$ cat src/rtl/simulador_esteira.sv
// -----------------------------------------------------------------------------
// simulador_esteira
//
// Behavioural plant model of the wine-bottle conveyor. It takes the
// controllers' actuator commands (motor, fill valve, sealing actuator) and
// produces the station sensors and the bottle-full sensor. It stands in for the
// physical switches so the automation loop can run closed-loop. One bottle at a
// time travels from position 0 through the fill, quality-control and seal
// stations to the exit.
//
// Ports
//   clk                    system clock
//   reset                  asynchronous, active-low; clears all state
//   tick_en                one-cycle slow-rate enable; state advances only on it
//   motor                  conveyor motor on
//   valvula                fill valve open
//   atuador_vedacao        sealing actuator engaged
//   sensor_pos_enchimento  bottle at POS_ENCH
//   sensor_pos_cq          bottle at POS_CQ
//   sensor_pos_lacre       bottle at POS_LACRE
//   sensor_garrafa_cheia   fill level equals T_ENCH
//   garrafa_vedada         current bottle sealed
//   posicao[7:0]           current bottle position
//   garrafas_saida[7:0]    bottles that reached the exit (wraps 255 -> 0)
//   erro                   sticky plant fault (spill / overfill)
// -----------------------------------------------------------------------------
module simulador_esteira #(
  parameter int unsigned POS_ENCH  = 2,
  parameter int unsigned POS_CQ    = 6,
  parameter int unsigned POS_LACRE = 10,
  parameter int unsigned POS_FIM   = 14,
  parameter int unsigned PASSO     = 4,
  parameter int unsigned T_ENCH    = 8
) (
  input  logic       clk,
  input  logic       reset,
  input  logic       tick_en,
  input  logic       motor,
  input  logic       valvula,
  input  logic       atuador_vedacao,
  output logic       sensor_pos_enchimento,
  output logic       sensor_pos_cq,
  output logic       sensor_pos_lacre,
  output logic       sensor_garrafa_cheia,
  output logic       garrafa_vedada,
  output logic [7:0] posicao,
  output logic [7:0] garrafas_saida,
  output logic       erro
);

  localparam int unsigned PW = (PASSO > 1) ? $clog2(PASSO) : 1;

  localparam logic [7:0]    POS_ENCH_B  = 8'(POS_ENCH);
  localparam logic [7:0]    POS_CQ_B    = 8'(POS_CQ);
  localparam logic [7:0]    POS_LACRE_B = 8'(POS_LACRE);
  localparam logic [7:0]    POS_FIM_B   = 8'(POS_FIM);
  localparam logic [7:0]    T_ENCH_B    = 8'(T_ENCH);
  localparam logic [PW-1:0] PASSO_MAX   = PW'(PASSO - 1);

  typedef enum logic [1:0] {
    S_PARADA,
    S_MOVENDO,
    S_ENCHENDO,
    S_SAIDA
  } estado_t;

  estado_t       estado_q, estado_d;
  logic [7:0]    pos_q, pos_d;
  logic [PW-1:0] passo_cnt_q, passo_cnt_d;
  logic [7:0]    nivel_q, nivel_d;
  logic          vedada_q, vedada_d;
  logic [7:0]    garrafas_q, garrafas_d;
  logic          erro_q, erro_d;
  logic          sens_ench_q, sens_ench_d;
  logic          sens_cq_q, sens_cq_d;
  logic          sens_lacre_q, sens_lacre_d;
  logic          cheia_q, cheia_d;
  logic          avanca;

  always_comb begin
    // NOTE: every signal written here gets a default first so no path leaves
    // it unassigned; otherwise synthesis would infer a latch to hold it.
    estado_d    = estado_q;
    pos_d       = pos_q;
    passo_cnt_d = passo_cnt_q;
    nivel_d     = nivel_q;
    vedada_d    = vedada_q;
    garrafas_d  = garrafas_q;
    erro_d      = erro_q;
    avanca      = 1'b0;

    if (tick_en) begin
      // Valve open anywhere but the fill station, or while the belt runs,
      // pours wine onto the belt.
      if (valvula && (motor || (pos_q != POS_ENCH_B))) begin
        erro_d = 1'b1;
      end

      // Sealing only takes on a full, stationary bottle at the station.
      if (atuador_vedacao && !motor && (pos_q == POS_ENCH_B) &&
          (nivel_q == T_ENCH_B)) begin
        vedada_d = 1'b1;
      end

      unique case (estado_q)
        S_PARADA: begin
          // The belt starts moving on the same tick the motor comes on, so
          // this tick already counts towards the first step.
          if (motor) begin
            estado_d = S_MOVENDO;
            avanca   = 1'b1;
          end else if (valvula && (pos_q == POS_ENCH_B)) begin
            estado_d = S_ENCHENDO;
          end
        end
        S_MOVENDO: begin
          if (motor) begin
            avanca = 1'b1;
          end else begin
            passo_cnt_d = '0;  // partial step is lost
            estado_d    = S_PARADA;
          end
        end
        S_ENCHENDO: begin
          if (motor) begin
            erro_d   = 1'b1;   // belt pulled away mid-fill
            estado_d = S_MOVENDO;
            avanca   = 1'b1;
          end else if (!valvula) begin
            estado_d = S_PARADA;
          end else if (nivel_q == T_ENCH_B) begin
            erro_d = 1'b1;     // overfill; level saturates
          end else begin
            nivel_d = nivel_q + 8'd1;
          end
        end
        S_SAIDA: begin
          // Bottle leaves; a fresh empty bottle appears at position 0.
          garrafas_d  = garrafas_q + 8'd1;
          pos_d       = '0;
          nivel_d     = '0;
          vedada_d    = 1'b0;
          passo_cnt_d = '0;
          estado_d    = motor ? S_MOVENDO : S_PARADA;
        end
        default: estado_d = S_PARADA;
      endcase

      if (avanca) begin
        if (passo_cnt_q == PASSO_MAX) begin
          passo_cnt_d = '0;
          pos_d       = pos_q + 8'd1;
          if ((pos_q + 8'd1) == POS_FIM_B) begin
            estado_d = S_SAIDA;
          end
        end else begin
          passo_cnt_d = passo_cnt_q + PW'(1);
        end
      end
    end

    // Sensors are registered alongside the state they decode.
    sens_ench_d  = (pos_d == POS_ENCH_B);
    sens_cq_d    = (pos_d == POS_CQ_B);
    sens_lacre_d = (pos_d == POS_LACRE_B);
    cheia_d      = (nivel_d == T_ENCH_B);
  end

  // NOTE: sequential state uses non-blocking assignments so every flop samples
  // values from before the edge, independent of statement order.
  always_ff @(posedge clk or negedge reset) begin
    if (!reset) begin
      estado_q     <= S_PARADA;
      pos_q        <= '0;
      passo_cnt_q  <= '0;
      nivel_q      <= '0;
      vedada_q     <= 1'b0;
      garrafas_q   <= '0;
      erro_q       <= 1'b0;
      sens_ench_q  <= 1'b0;
      sens_cq_q    <= 1'b0;
      sens_lacre_q <= 1'b0;
      cheia_q      <= 1'b0;
    end else begin
      estado_q     <= estado_d;
      pos_q        <= pos_d;
      passo_cnt_q  <= passo_cnt_d;
      nivel_q      <= nivel_d;
      vedada_q     <= vedada_d;
      garrafas_q   <= garrafas_d;
      erro_q       <= erro_d;
      sens_ench_q  <= sens_ench_d;
      sens_cq_q    <= sens_cq_d;
      sens_lacre_q <= sens_lacre_d;
      cheia_q      <= cheia_d;
    end
  end

  assign sensor_pos_enchimento = sens_ench_q;
  assign sensor_pos_cq         = sens_cq_q;
  assign sensor_pos_lacre      = sens_lacre_q;
  assign sensor_garrafa_cheia  = cheia_q;
  assign garrafa_vedada        = vedada_q;
  assign posicao               = pos_q;
  assign garrafas_saida        = garrafas_q;
  assign erro                  = erro_q;

endmodule

$ cat config.mk
export PLATFORM = asap7
export DESIGN_NAME = simulador_esteira
export DESIGN_NICKNAME = d
export VERILOG_FILES = /design/src/rtl/simulador_esteira.sv
export SDC_FILE = /design/constraint.sdc
export NUM_CORES = 1
export LEC_CHECK = 0
export ABC_AREA = 1
export ABC_CLOCK_PERIOD_IN_PS = 316
export BUFFER_PORTS_ARGS = -buffer_cell BUFx2_ASAP7_75t_R
export CORE_ASPECT_RATIO = 0.5
export CORE_UTILIZATION = 30
export CORNER = TC
export CTS_BUF_LIST = BUFx8_ASAP7_75t_R
export CTS_CLUSTER_SIZE = 30
export DETAILED_ROUTE_END_ITERATION = 8
export PLACE_DENSITY = 0.51
export SYNTH_ARGS = -nofsm -noshare
export SYNTH_HDL_FRONTEND = slang
export SYNTH_SLANG_ARGS = --single-unit
$ cat constraint.sdc
# times in ps, capacitances in fF
create_clock -name clk -period 316 [get_ports clk]
set_clock_uncertainty 15 [all_clocks]
set_input_delay 15.8 -clock clk [delete_from_list [all_inputs] [get_ports clk]]
set_output_delay 15.8 -clock clk [all_outputs]
set_load 1 [all_outputs]
$ cat asap7_excerpts/config.mk
# Excerpt of asap7/config.mk
# A value set with ?= is a default, which the design's own settings replace.
export DONT_USE_CELLS          = *x1p*_ASAP7* *xp*_ASAP7*
export DONT_USE_CELLS          += SDF* ICG*
export IO_PLACER_H             ?= M4
export IO_PLACER_V             ?= M5
export MIN_ROUTING_LAYER       ?= M2
export MIN_CLK_ROUTING_LAYER   ?= M4
export MAX_ROUTING_LAYER       ?= M7
$ cat asap7_excerpts/tech.lef
# Excerpt of asap7/lef/asap7_tech_1x_201209.lef
LAYER M1
  TYPE ROUTING ;
  DIRECTION VERTICAL ;
  PITCH 0.036 ;
  WIDTH 0.018 ;
END M1
LAYER M2
  TYPE ROUTING ;
  DIRECTION HORIZONTAL ;
  WIDTH 0.018 ;
  PITCH 0.045 0.036 ;
END M2
LAYER M3
  TYPE ROUTING ;
  DIRECTION VERTICAL ;
  PITCH 0.036 ;
  WIDTH 0.018 ;
END M3
LAYER M4
  TYPE ROUTING ;
  DIRECTION HORIZONTAL ;
  PITCH 0.048 ;
  WIDTH 0.024 ;
END M4
LAYER M5
  TYPE ROUTING ;
  DIRECTION VERTICAL ;
  PITCH 0.048 ;
  WIDTH 0.024 ;
END M5
LAYER M6
  TYPE ROUTING ;
  DIRECTION HORIZONTAL ;
  PITCH 0.064 ;
  WIDTH 0.032 ;
END M6
LAYER M7
  TYPE ROUTING ;
  DIRECTION VERTICAL ;
  PITCH 0.064 ;
  WIDTH 0.032 ;
  TYPE ROUTING ;
  DIRECTION VERTICAL ;
END M7
# Excerpt of asap7/lef/asap7sc7p5t_28_R_1x_220121a.lef
SITE asap7sc7p5t
  CLASS CORE ;
  SIZE 0.054 BY 0.270 ;
END asap7sc7p5t
$ cat asap7_excerpts/setRC.tcl
# Excerpt of asap7/setRC.tcl
# kohm/um and fF/um, for estimates until the routed wires are extracted.
set_layer_rc -layer M2 -resistance 4.62311E-02 -capacitance 1.84542E-01
set_layer_rc -layer M3 -resistance 3.63251E-02 -capacitance 1.53955E-01
set_layer_rc -layer M4 -resistance 2.03083E-02 -capacitance 1.89434E-01
set_layer_rc -layer M5 -resistance 1.93005E-02 -capacitance 1.71593E-01
set_layer_rc -layer M6 -resistance 1.18619E-02 -capacitance 1.76146E-01
set_layer_rc -layer M7 -resistance 1.25311E-02 -capacitance 1.47030E-01
set_wire_rc -signal -resistance 3.23151E-02 -capacitance 1.73323E-01
set_wire_rc -clock -resistance 5.13971E-02 -capacitance 1.44549E-01
$ cat asap7_excerpts/cells.lib
/* Excerpt of the cell library that the flow read, with its values unchanged. It holds, for a
   selection of cell families, the type with the most instances after synthesis of the first run.
   Some cells of the worst setup path after synthesis of the first run are included. Some of that
   path's arcs have their delay table, with only the index points near the path's slews and loads.
   Of an arc's conditions, only those that set its delay on the path are kept. Further tables are
   examples, with their first few index points only. All files have the units and conditions of the
   first. Everything else is left out. */
/* asap7/lib/NLDM/asap7sc7p5t_INVBUF_RVT_TT_nldm_220122.lib.gz */
library (asap7sc7p5t_INVBUF_RVT_TT_nldm_211120) {
  delay_model : table_lookup;
  capacitive_load_unit (1,ff);
  leakage_power_unit : "1pW";
  time_unit : "1ps";
  voltage_unit : "1V";
  nom_temperature : 25;
  nom_voltage : 0.7;
  operating_conditions (PVT_0P7V_25C) {
    process : 1;
    temperature : 25;
    voltage : 0.7;
  }
  lu_table_template (delay_template_7x7_x1) {
    variable_1 : input_net_transition;
    variable_2 : total_output_net_capacitance;
  }
  cell (INVx1_ASAP7_75t_R) {
    area : 0.04374;
    leakage_power () {
      value : 51.1588;
    }
    pin (Y) {
      direction : output;
      function : "!A";
    }
    pin (A) {
      direction : input;
      capacitance : 0.619928;
    }
  }
  cell (INVx4_ASAP7_75t_R) {
    area : 0.08748;
    pin (Y) {
      direction : output;
      function : "!A";
      timing () {
        related_pin : "A";
        timing_sense : negative_unate;
        timing_type : combinational;
        cell_rise (delay_template_7x7_x1) {
          index_1 ("40, 80, 160");
          index_2 ("2.88, 5.76, 11.52");
          values ( \
            "14.9641, 20.2065, 28.0286", \
            "20.1329, 27.3178, 38.2356", \
            "27.1464, 37.1948, 52.3909" \
          );
        }
      }
    }
    pin (A) {
      direction : input;
      capacitance : 2.33645;
    }
  }
}
/* asap7/lib/NLDM/asap7sc7p5t_OA_RVT_TT_nldm_211120.lib.gz */
library (asap7sc7p5t_OA_RVT_TT_nldm_211120) {
  cell (OAI21x1_ASAP7_75t_R) {
    area : 0.11664;
    leakage_power () {
      value : 140.085;
    }
    pin (Y) {
      direction : output;
      function : "(!A1 * !A2) + (!B)";
    }
    pin (A1) {
      direction : input;
      capacitance : 1.1124;
    }
    pin (A2) {
      direction : input;
      capacitance : 0.952497;
    }
    pin (B) {
      direction : input;
      capacitance : 1.25069;
    }
  }
}
/* asap7/lib/NLDM/asap7sc7p5t_SEQ_RVT_TT_nldm_220123.lib */
library (asap7sc7p5t_SEQ_RVT_TT_nldm_220123) {
  lu_table_template (delay_template_7x7) {
    variable_1 : input_net_transition;
    variable_2 : total_output_net_capacitance;
  }
  power_lut_template (passive_power_template_7x1) {
    variable_1 : input_transition_time;
  }
  cell (DFFASRHQNx1_ASAP7_75t_R) {
    area : 0.37908;
    leakage_power () {
      value : 288.555;
    }
    pin (QN) {
      direction : output;
      function : "IQN";
      timing () {
        related_pin : "CLK";
        timing_sense : non_unate;
        timing_type : rising_edge;
        cell_fall (delay_template_7x7) {
          index_1 ("5, 10");
          index_2 ("5.76, 11.52, 23.04");
          values ( \
            "80.6453, 102.26, 141.037", \
            "82.3745, 103.994, 142.767" \
          );
        }
      }
    }
    pin (CLK) {
      direction : input;
      capacitance : 0.462899;
      internal_power () {
        when : "(!D * !RESETN * !SETN * !QN)";
        rise_power (passive_power_template_7x1) {
          index_1 ("5, 10, 20");
          values ( \
            "0.267014, 0.264108, 0.259228" \
          );
        }
      }
    }
    pin (D) {
      direction : input;
      capacitance : 0.561679;
    }
    pin (RESETN) {
      direction : input;
      capacitance : 0.73979;
    }
    pin (SETN) {
      direction : input;
      capacitance : 1.07945;
    }
    ff (IQN,IQNN) {
      clear : "!SETN";
      clocked_on : "CLK";
      next_state : "!D";
      preset : "!RESETN";
    }
  }
}
/* asap7/lib/NLDM/asap7sc7p5t_SIMPLE_RVT_TT_nldm_211120.lib.gz */
library (asap7sc7p5t_SIMPLE_RVT_TT_nldm_211120) {
  lu_table_template (delay_template_7x7_x1) {
    variable_1 : input_net_transition;
    variable_2 : total_output_net_capacitance;
  }
  power_lut_template (power_template_7x7_x1) {
    variable_1 : input_transition_time;
    variable_2 : total_output_net_capacitance;
  }
  cell (AND3x1_ASAP7_75t_R) {
    area : 0.08748;
    pin (Y) {
      direction : output;
      function : "(A * B * C)";
      timing () {
        related_pin : "B";
        timing_sense : positive_unate;
        timing_type : combinational;
        cell_rise (delay_template_7x7_x1) {
          index_1 ("10, 20, 40");
          index_2 ("1.44, 2.88, 5.76");
          values ( \
            "27.8392, 34.2918, 46.1185", \
            "30.0796, 36.5231, 48.3377", \
            "34.1009, 40.6426, 52.5282" \
          );
        }
      }
    }
    pin (A) {
      direction : input;
      capacitance : 0.589755;
    }
    pin (B) {
      direction : input;
      capacitance : 0.553015;
    }
    pin (C) {
      direction : input;
      capacitance : 0.55229;
    }
  }
  cell (NAND2x1_ASAP7_75t_R) {
    area : 0.08748;
    leakage_power () {
      value : 91.2355;
    }
    pin (Y) {
      direction : output;
      function : "(!A) + (!B)";
      timing () {
        related_pin : "B";
        timing_sense : negative_unate;
        timing_type : combinational;
        cell_fall (delay_template_7x7_x1) {
          index_1 ("10, 20, 40");
          index_2 ("0.72, 1.44, 2.88");
          values ( \
            "8.14373, 10.2745, 14.4145", \
            "10.2158, 13.1088, 17.7457", \
            "12.9037, 16.8992, 23.1671" \
          );
        }
      }
    }
    pin (A) {
      direction : input;
      capacitance : 0.990183;
    }
    pin (B) {
      direction : input;
      capacitance : 0.990331;
    }
  }
  cell (NOR2x1_ASAP7_75t_R) {
    area : 0.08748;
    leakage_power () {
      value : 82.0628;
    }
    pin (Y) {
      direction : output;
      function : "(!A * !B)";
      internal_power () {
        related_pin : "B";
        rise_power (power_template_7x7_x1) {
          index_1 ("5, 10, 20");
          index_2 ("0.72, 1.44");
          values ( \
            "0.228081, 0.232551", \
            "0.22085, 0.227728", \
            "0.215885, 0.21955" \
          );
        }
      }
    }
    pin (A) {
      direction : input;
      capacitance : 1.00136;
    }
    pin (B) {
      direction : input;
      capacitance : 1.01718;
    }
  }
  cell (NOR2x2_ASAP7_75t_R) {
    area : 0.1458;
    pin (Y) {
      direction : output;
      function : "(!A * !B)";
      timing () {
        related_pin : "B";
        timing_sense : negative_unate;
        timing_type : combinational;
        cell_rise (delay_template_7x7_x1) {
          index_1 ("20, 40");
          index_2 ("2.88, 5.76, 11.52");
          values ( \
            "16.01, 21.7877, 33.1574", \
            "20.4957, 27.949, 39.6375" \
          );
        }
      }
    }
    pin (A) {
      direction : input;
      capacitance : 1.93079;
    }
    pin (B) {
      direction : input;
      capacitance : 2.05083;
    }
  }
  cell (XOR2x2_ASAP7_75t_R) {
    area : 0.16038;
    pin (Y) {
      direction : output;
      function : "(A * !B) + (!A * B)";
      timing () {
        related_pin : "A";
        timing_sense : negative_unate;
        timing_type : combinational;
        when : "B";
        cell_rise (delay_template_7x7_x1) {
          index_1 ("10, 20");
          index_2 ("1.44, 2.88, 5.76");
          values ( \
            "33.7981, 37.603, 44.1245", \
            "37.0541, 40.8184, 47.3287" \
          );
        }
      }
    }
    pin (A) {
      direction : input;
      capacitance : 0.920837;
    }
    pin (B) {
      direction : input;
      capacitance : 0.972031;
    }
  }
}
The excerpt's cells in the synthesized netlist of the first run
{ "synth_cell_usage": {"columns": ["lib_cell", "n", "total_area_um2"], "rows": [
  ["INVx1", 46, 2.012],
  ["DFFASRHQNx1", 34, 12.889],
  ["NOR2x1", 27, 2.362],
  ["NAND2x1", 25, 2.187],
  ["OAI21x1", 14, 1.633],
  ["XOR2x2", 10, 1.604],
  ["NOR2x2", 8, 1.166],
  ["AND3x1", 8, 0.700],
  ["INVx4", 2, 0.175],
  ["types not in the excerpt (25)", 71, 8.763],
  ["all cells", 245, 33.490]
]} }

Worst setup path after synthesis of the first run, arc by arc
Ideal clock, no wire load.
{ "synth_launch": {"path_kind": "register -> register", "launch_clk_at_ps": 0.0} }
{ "synth_path_arcs": {"columns": ["lib_cell", "arc", "edge_in_out", "input_transition_ps", "fanout", "output_load_fF", "arc_delay_ps", "out_arrival_ps"], "rows": [
  ["DFFASRHQNx1", "CLK->QN", "rise->fall", 0.0, 4, 6.76, 82.7, 82.7],
  ["INVx4", "A->Y", "fall->rise", 62.6, 3, 3.61, 19.5, 102.2],
  ["NAND2x2", "B->Y", "rise->fall", 22.5, 5, 6.18, 19.2, 121.4],
  ["NOR2x2", "B->Y", "fall->rise", 25.0, 5, 4.28, 20.1, 141.5],
  ["AND3x1", "B->Y", "rise->rise", 26.4, 3, 2.79, 37.4, 178.9],
  ["NAND2x1", "B->Y", "rise->fall", 30.3, 2, 1.94, 16.9, 195.9],
  ["NOR2x1", "B->Y", "fall->rise", 20.2, 2, 1.83, 17.4, 213.3],
  ["NAND2x1", "B->Y", "rise->fall", 23.9, 1, 0.92, 11.6, 224.9],
  ["XOR2x2", "A->Y", "fall->rise", 13.2, 1, 0.56, 32.5, 257.5]
]} }
{ "synth_capture": {"t_arrival_ps": 257.5, "t_required_ps": 282.1, "setup_slack_ps": 24.7} }

==> impl_results.md, run 1 <==
- Synth top cells by count: INVx1, DFFASRHQNx1, NOR2x1, NAND2x1, OAI21x1
- Clock Sink Count: 34
- Largest family of logic cells by synthesized area: simple AND/OR/NAND/NOR gates
- IO buf count: 27
- Setup TNS: 0 ps
- GRT overflow: 0
- Final Wtd Congestion: 0.532
- Die H: 9.47 um
- Final Setup Violations: 0
- Peak Freq: 3340 MHz
- Slowest CP cell: DFFASRHQNx1
- Synthesis warning total: 1
- H-tree Lvls: 2
- Measured slew at the worst slew-check pin: 105 ps
- Number of global-route vias before repair: 2126
- Core ar.: 109 um^2
- Residual DRC: 0
- Setup crit end kind: flop
- Largest net degree at the start of global routing: 23
- Post-synthesis simple-gate area fraction: 32.4%
- Io pins: 28
- Cells after Synth: 245
- Placed inst area: 38.4 um^2
- VDD IR max: 2.64 mV
- Rows: 27
- Fin nets: 328
- Req. time, crit path: 332 ps
- Total Wirelength: 604 um
- Post-synth top area share: 38.5%
- Post-route cell area: 40.1 um^2
- Static leakage: 29.6 nW
- Relative slew slack: 67.3%
- Place WS: 12.3 ps
- Share of post-route cells with drive strength above 1: 30.3%
- Clock slew at the register clock pins of the worst setup and hold paths: 15 ps
- Dpl cells: 361
- Number of DRC markers in iteration 0: 44
- Most frequent CP cell: NAND2x1
- Root buf cell: BUFx8
- Buf/Inv on CP: 2
- CTS tree: built
- Antenna Nets Post-Route: 0
- Max cap viols: 0
- Synth Cell Area: 33.5 um^2
- Pre-antenna DRT Iters: 3
- Area Growth Syn to Fin: 19.9%
- Post-synthesis adder-cell area fraction: 0%
- Largest fanout on the critical path: 5
- Starting Density: 30.8%
- Worst Hold Class: in2reg
- Per-cell routed wire length: 1.60 um
- # resized after CTS: 0
- Final Non-Filler Cells: 377
- Global-route wire length before repair: 1000 um
- Worst setup SP type: flop
- Inserted Diodes: 0
- Clock Path Buffers: 2
- Setup CP Type: reg2reg
- Synth Register Bits: 34
- Post-synth cell types: 34
- Cell taking the most area after synthesis: DFFASRHQNx1
- Most numerous cell in the Yosys netlist: INVx1
- Slowest cell delay on critical path: 56 ps
- Vias per cell: 5.76
- Final Cycle Share: 94.8%
- Total CTS buffers: 5
- Post-CTS Setup Inserts: 0
- Outcome: complete, no violations
- RSZ-0062 raised after global routing: false
- Vias: 2173
- Sequential-to-total area share from yosys stat: 38.5%
- Post-CTS Hold Buffers: 8
- Full die area: 160 um^2
- XOR/XNOR Fraction of Synth Area: 5.27%
- Final worst slack: 16.6 ps
- Fin. Hold Viols: 0
- Skew-Pair Late Insertion Delay: 48 ps
- Worst EP arrival: 316 ps
- Syn avg cell area: 0.137 um^2
- Fin crit period: 299 ps
- Gr usage total: 4.98%
- Post-synth ARST share: 100%
- Crit-path leading delay family: simple AND/OR/NAND/NOR gates
- DP HPWL: 485 um
- Max-slew violations: 0
- Largest cells by area after synthesis: DFFASRHQNx1, NOR2x1, NAND2x1, INVx1, OAI21x1
- Synth Flop Type: DFFASRHQNx1
- CP cell instances: BUFx3 > INVx4 > NAND2x2 > NOR2x2 > AND3x1 > NAND2x1 > NOR2x1 > NAND2x1 > XOR2x2
- DIE WIDTH: 16.9 um
- Compound-Gate Fraction of Synth Area: 14.4%
- Pwr/cell area: 10300 nW/um^2
## registers in the layout, summed over array words and instances (netlist names)
register	cells
garrafa_vedada	1
posicao	8
estado_q	2
nivel_q	8
sensor_pos_lacre	1
erro	1
sensor_pos_enchimento	1
garrafas_saida	8
passo_cnt_q	2
sensor_pos_cq	1
sensor_garrafa_cheia	1
## area by class of cell
| type | count | area, um^2 |
|---|---|---|
| clock inverter | 3 | 0.248 |
| tap | 54 | 1.57 |
| tie | 34 | 1.49 |
| fill | 570 | 68.5 |
| multi-input combinational | 152 | 17.4 |
| inverter | 54 | 2.55 |
| sequential | 34 | 12.9 |
| timing repair buffer | 41 | 3.08 |
| clock buffer | 5 | 0.875 |
## worst min-delay path, delay by kind of cell
kind,cells,cell delay (ps)
AOI/OAI and AO/OA,1,23
buffers and inverters,1,20
and+or+nand+nor,1,20
## layout by cell type, fill, tap and decap left out, types with 8 or more instances in the layout
cell	count
AND3x1	8
NOR2x2	8
XOR2x2	10
NOR2x1	27
BUFx2	35
AOI21x1	12
OAI21x1	14
TIEHIx1	34
INVx1	46
NAND2x1	25
DFFASRHQNx1	34
## stage by stage
stage               power (mW)  utilization (%)  hold slack (ps)
finish                   0.414             36.9             2.92
global route             0.432             36.9             2.62
CTS                      0.419             36.9             1.98
detailed placement       0.307             35.4             34.0
global placement         0.306             35.4             32.3
floorplan                0.271                -            -20.4
## cells by family (layout without fill, tap and decap cells)
group           after synthesis  after routing
simple gates                 99             99
xor+xnor                     11             11
flops                        34             34
other cells                   1             34
compound gates               42             42
buf+inv                      58            103
## power by group
| part | total [mW] | switching [mW] | internal (mW) |
|---|---|---|---|
| logic | 0.157 | 0.0884 | 0.0683 |
| registers | 0.148 | 0.0219 | 0.126 |
| clock network | 0.110 | 0.0512 | 0.0584 |
| total | 0.414 | 0.161 | 0.253 |
## routing by layer
metal / vias to the layer above / wire length (um) / global-route usage (%)
M1: 871 / - / -
M2: 1194 / 258 / 11.4
M3: 82 / 291 / 9.77
M4: 26 / 34 / 1.63
M5: 0 / 19 / 1.35
M6: 0 / 0 / 0
M7: - / 0 / 0
## worst paths after layout
check,from,endpoint,slack [ps],depth (start not counted)
hold reg to reg,garrafas_saida[3],garrafas_saida[3],56,2
setup / recovery,estado_q[1],garrafas_saida[7],17,9
setup reg to reg,estado_q[1],garrafas_saida[7],17,9
max in group asynchronous,reset,estado_q[1],196,5
hold / removal,valvula,erro,3,3
min in group asynchronous,reset,sensor_pos_lacre,4,4
(Power assumes the default switching activity.)
==> run 2, diff against run 1 <==
--- a/config.mk
+++ b/config.mk
@@ -14,6 +14,7 @@
 export CTS_BUF_LIST = BUFx8_ASAP7_75t_R
 export CTS_CLUSTER_SIZE = 30
 export DETAILED_ROUTE_END_ITERATION = 8
+export MAX_ROUTING_LAYER = M5
 export PLACE_DENSITY = 0.51
 export SYNTH_ARGS = -nofsm -noshare
 export SYNTH_HDL_FRONTEND = slang
==> constraint.sdc (replaced) <==
# times in ps, capacitances in fF
create_clock -name clk -period 316 [get_ports clk]
set_clock_uncertainty 15 [all_clocks]
set_input_delay 15.8 -clock clk [delete_from_list [all_inputs] [get_ports clk]]
set_output_delay 15.8 -clock clk [all_outputs]
set_load 0.5 [all_outputs]
==> impl_results.md, run 2 (synthesis gave the netlist of run 1 again) <==
- Fill count: 545 (-4.4%)
- RSZ-0062 raised after global routing: false
- Core Util, Final: 36.9% (-0.054 points)
- Residual DRC: 0 (unchanged)
- Largest net degree at the start of global routing: 35 (+52%)
- Setup TNS: 0 ps (unchanged)
- Per-cell routed wire length: 1.65 um (+3.1%)
- Placed inst area: 38.5 um^2 (+0.23%)
- Fin nets: 327 (-0.30%)
- Area Growth Syn to Fin: 19.7%
- Req. time, crit path: 332 ps (about the same)
- DIE WIDTH: 16.9 um (unchanged)
- IO buf count: 27 (unchanged)
- Worst EP arrival: 317 ps (about the same)
- Starting Density: 30.8% (unchanged)
- Fin Hold WS: 2.76 ps (-0.161 ps)
- Post-route cell area: 40.1 um^2 (-0.15%)
- Max-slew violations: 0 (unchanged)
- Worst Hold Class: in2reg
- GRT overflow: 0 (unchanged)
- Setup crit end kind: flop
- Pwr/cell area: 10300 nW/um^2 (+0.21%)
- Largest fanout on the critical path: 5 (unchanged)
- Skew-Pair Late Insertion Delay: 48 ps (about the same)
- Fin. Hold Viols: 0 (unchanged)
- Die H: 9.47 um (unchanged)
- Global-route wire length before repair: 1020 um (+1.7%)
- Post-CTS Setup Inserts: 0 (unchanged)
- Total Wirelength: 621 um (+2.8%)
- Root buf cell: BUFx8
- Fin crit period: 301 ps (+1.25 ps)
- Relative slew slack: 50.2% (-17 points)
- Measured slew at the worst slew-check pin: 159 ps (+54.9 ps)
- Clock Sink Count: 34 (unchanged)
- Share of post-route cells with drive strength above 1: 30.1% (-0.22 points)
- Number of DRC markers in iteration 0: 35 (-20%)
- Dpl cells: 362 (+0.28%)
- Place WS: 12.9 ps (+0.653 ps)
- Final Wtd Congestion: 0.586 (+10%)
- H-tree Lvls: 2 (unchanged)
- Core ar.: 109 um^2 (unchanged)
- Antenna Nets Post-Route: 0 (unchanged)
- Rows: 27 (unchanged)
- Final Setup Violations: 0 (unchanged)
- Full die area: 160 um^2 (unchanged)
- Io pins: 28 (unchanged)
- CTS tree: built
- Peak Freq: 3330 MHz (-0.42%)
- Final worst slack: 15.3 ps (-1.25 ps)
- Pre-antenna DRT Iters: 2 (-1)
- Max cap viols: 0 (unchanged)
- Outcome: complete, no violations
- Clock Path Buffers: 2 (unchanged)
- Vias: 2207 (+1.6%)
- Vias per cell: 5.87 (+1.8%)
- Total CTS buffers: 5 (unchanged)
- Number of global-route vias before repair: 2112 (-0.66%)
- Pwr Total: 0.414 mW (about the same)
- Final Non-Filler Cells: 376 (-0.27%)
- DP HPWL: 493 um (+1.6%)
- Inserted Diodes: 0 (unchanged)
- Clock slew at the register clock pins of the worst setup and hold paths: 16 ps (about the same)
- Static leakage: 29.6 nW (about the same)
- Commonest cells after routing, fill and taps aside: INVx1, DFFASRHQNx1, TIEHIx1
- VDD IR max: 2.46 mV (-6.8%)
- Setup CP Type: reg2reg
- Gr usage total: 6.59% (+1.6 points)
- Commonest non-fill, non-tap cell in the layout: INVx1
- Final Cycle Share: 95.1% (+0.40 points)
- Worst setup SP type: flop
[run 2: cell count changes in the layout (fill, tap and decap cells not counted)]
| cell | delta |
|---|---|
| BUFx2 | -2 |
| BUFx3 | +1 |
[run 2: where the power goes]
part	total, mW	switching (mW)	internal (mW)
Sequential	0.146	0.0203	0.126
Combinational	0.158	0.0878	0.0700
Clock	0.110	0.0520	0.0584
Total	0.414	0.160	0.254
[run 2: cell type report]
type | instances | area (um^2) | share of cell area [%]
inverter | 54 | 2.55 | 6.37
clock inverter | 3 | 0.248 | 0.618
sequential | 34 | 12.9 | 32.2
timing repair buffer | 40 | 3.02 | 7.53
tap | 54 | 1.57 | 3.93
clock buffer | 5 | 0.875 | 2.18
multi-input combinational | 152 | 17.4 | 43.5
tie | 34 | 1.49 | 3.71
[run 2: per-layer routing]
| metal | track usage [%] | wire length, um | vias up |
|---|---|---|---|
| M1 | - | - | 869 |
| M2 | 11.3 | 264 | 1238 |
| M3 | 9.90 | 299 | 69 |
| M4 | 1.60 | 27 | 31 |
| M5 | 1.99 | 29 | 0 |
| M6 | - | 0 | 0 |
| M7 | - | 0 | - |
[run 2: critical path, cell delays in order (launching register included)]
cell and delay, ps:
DFFASRHQNx1 56, BUFx3 30, INVx4 13, NAND2x2 18, NOR2x2 24, AND3x1 42, NAND2x1 19, NOR2x1 19
NAND2x1 13, XOR2x2 33
[run 2: path summary, 6_finish.rpt]
kind	startpoint	end	slack [ps]	depth (start not counted)
hold / removal	valvula	erro	3	3
setup reg to reg	estado_q[1]	garrafas_saida[7]	15	9
max in group asynchronous	reset	posicao[3]	241	3
hold reg to reg	garrafas_saida[3]	garrafas_saida[3]	56	2
min in group asynchronous	reset	sensor_garrafa_cheia	10	3
setup / recovery	estado_q[1]	garrafas_saida[7]	15	9
[run 2: repair_timing]
item,in CTS,in global routing
gates resized for setup,0,0
hold buffers,6,0
endpoints found under the hold margin,37,0
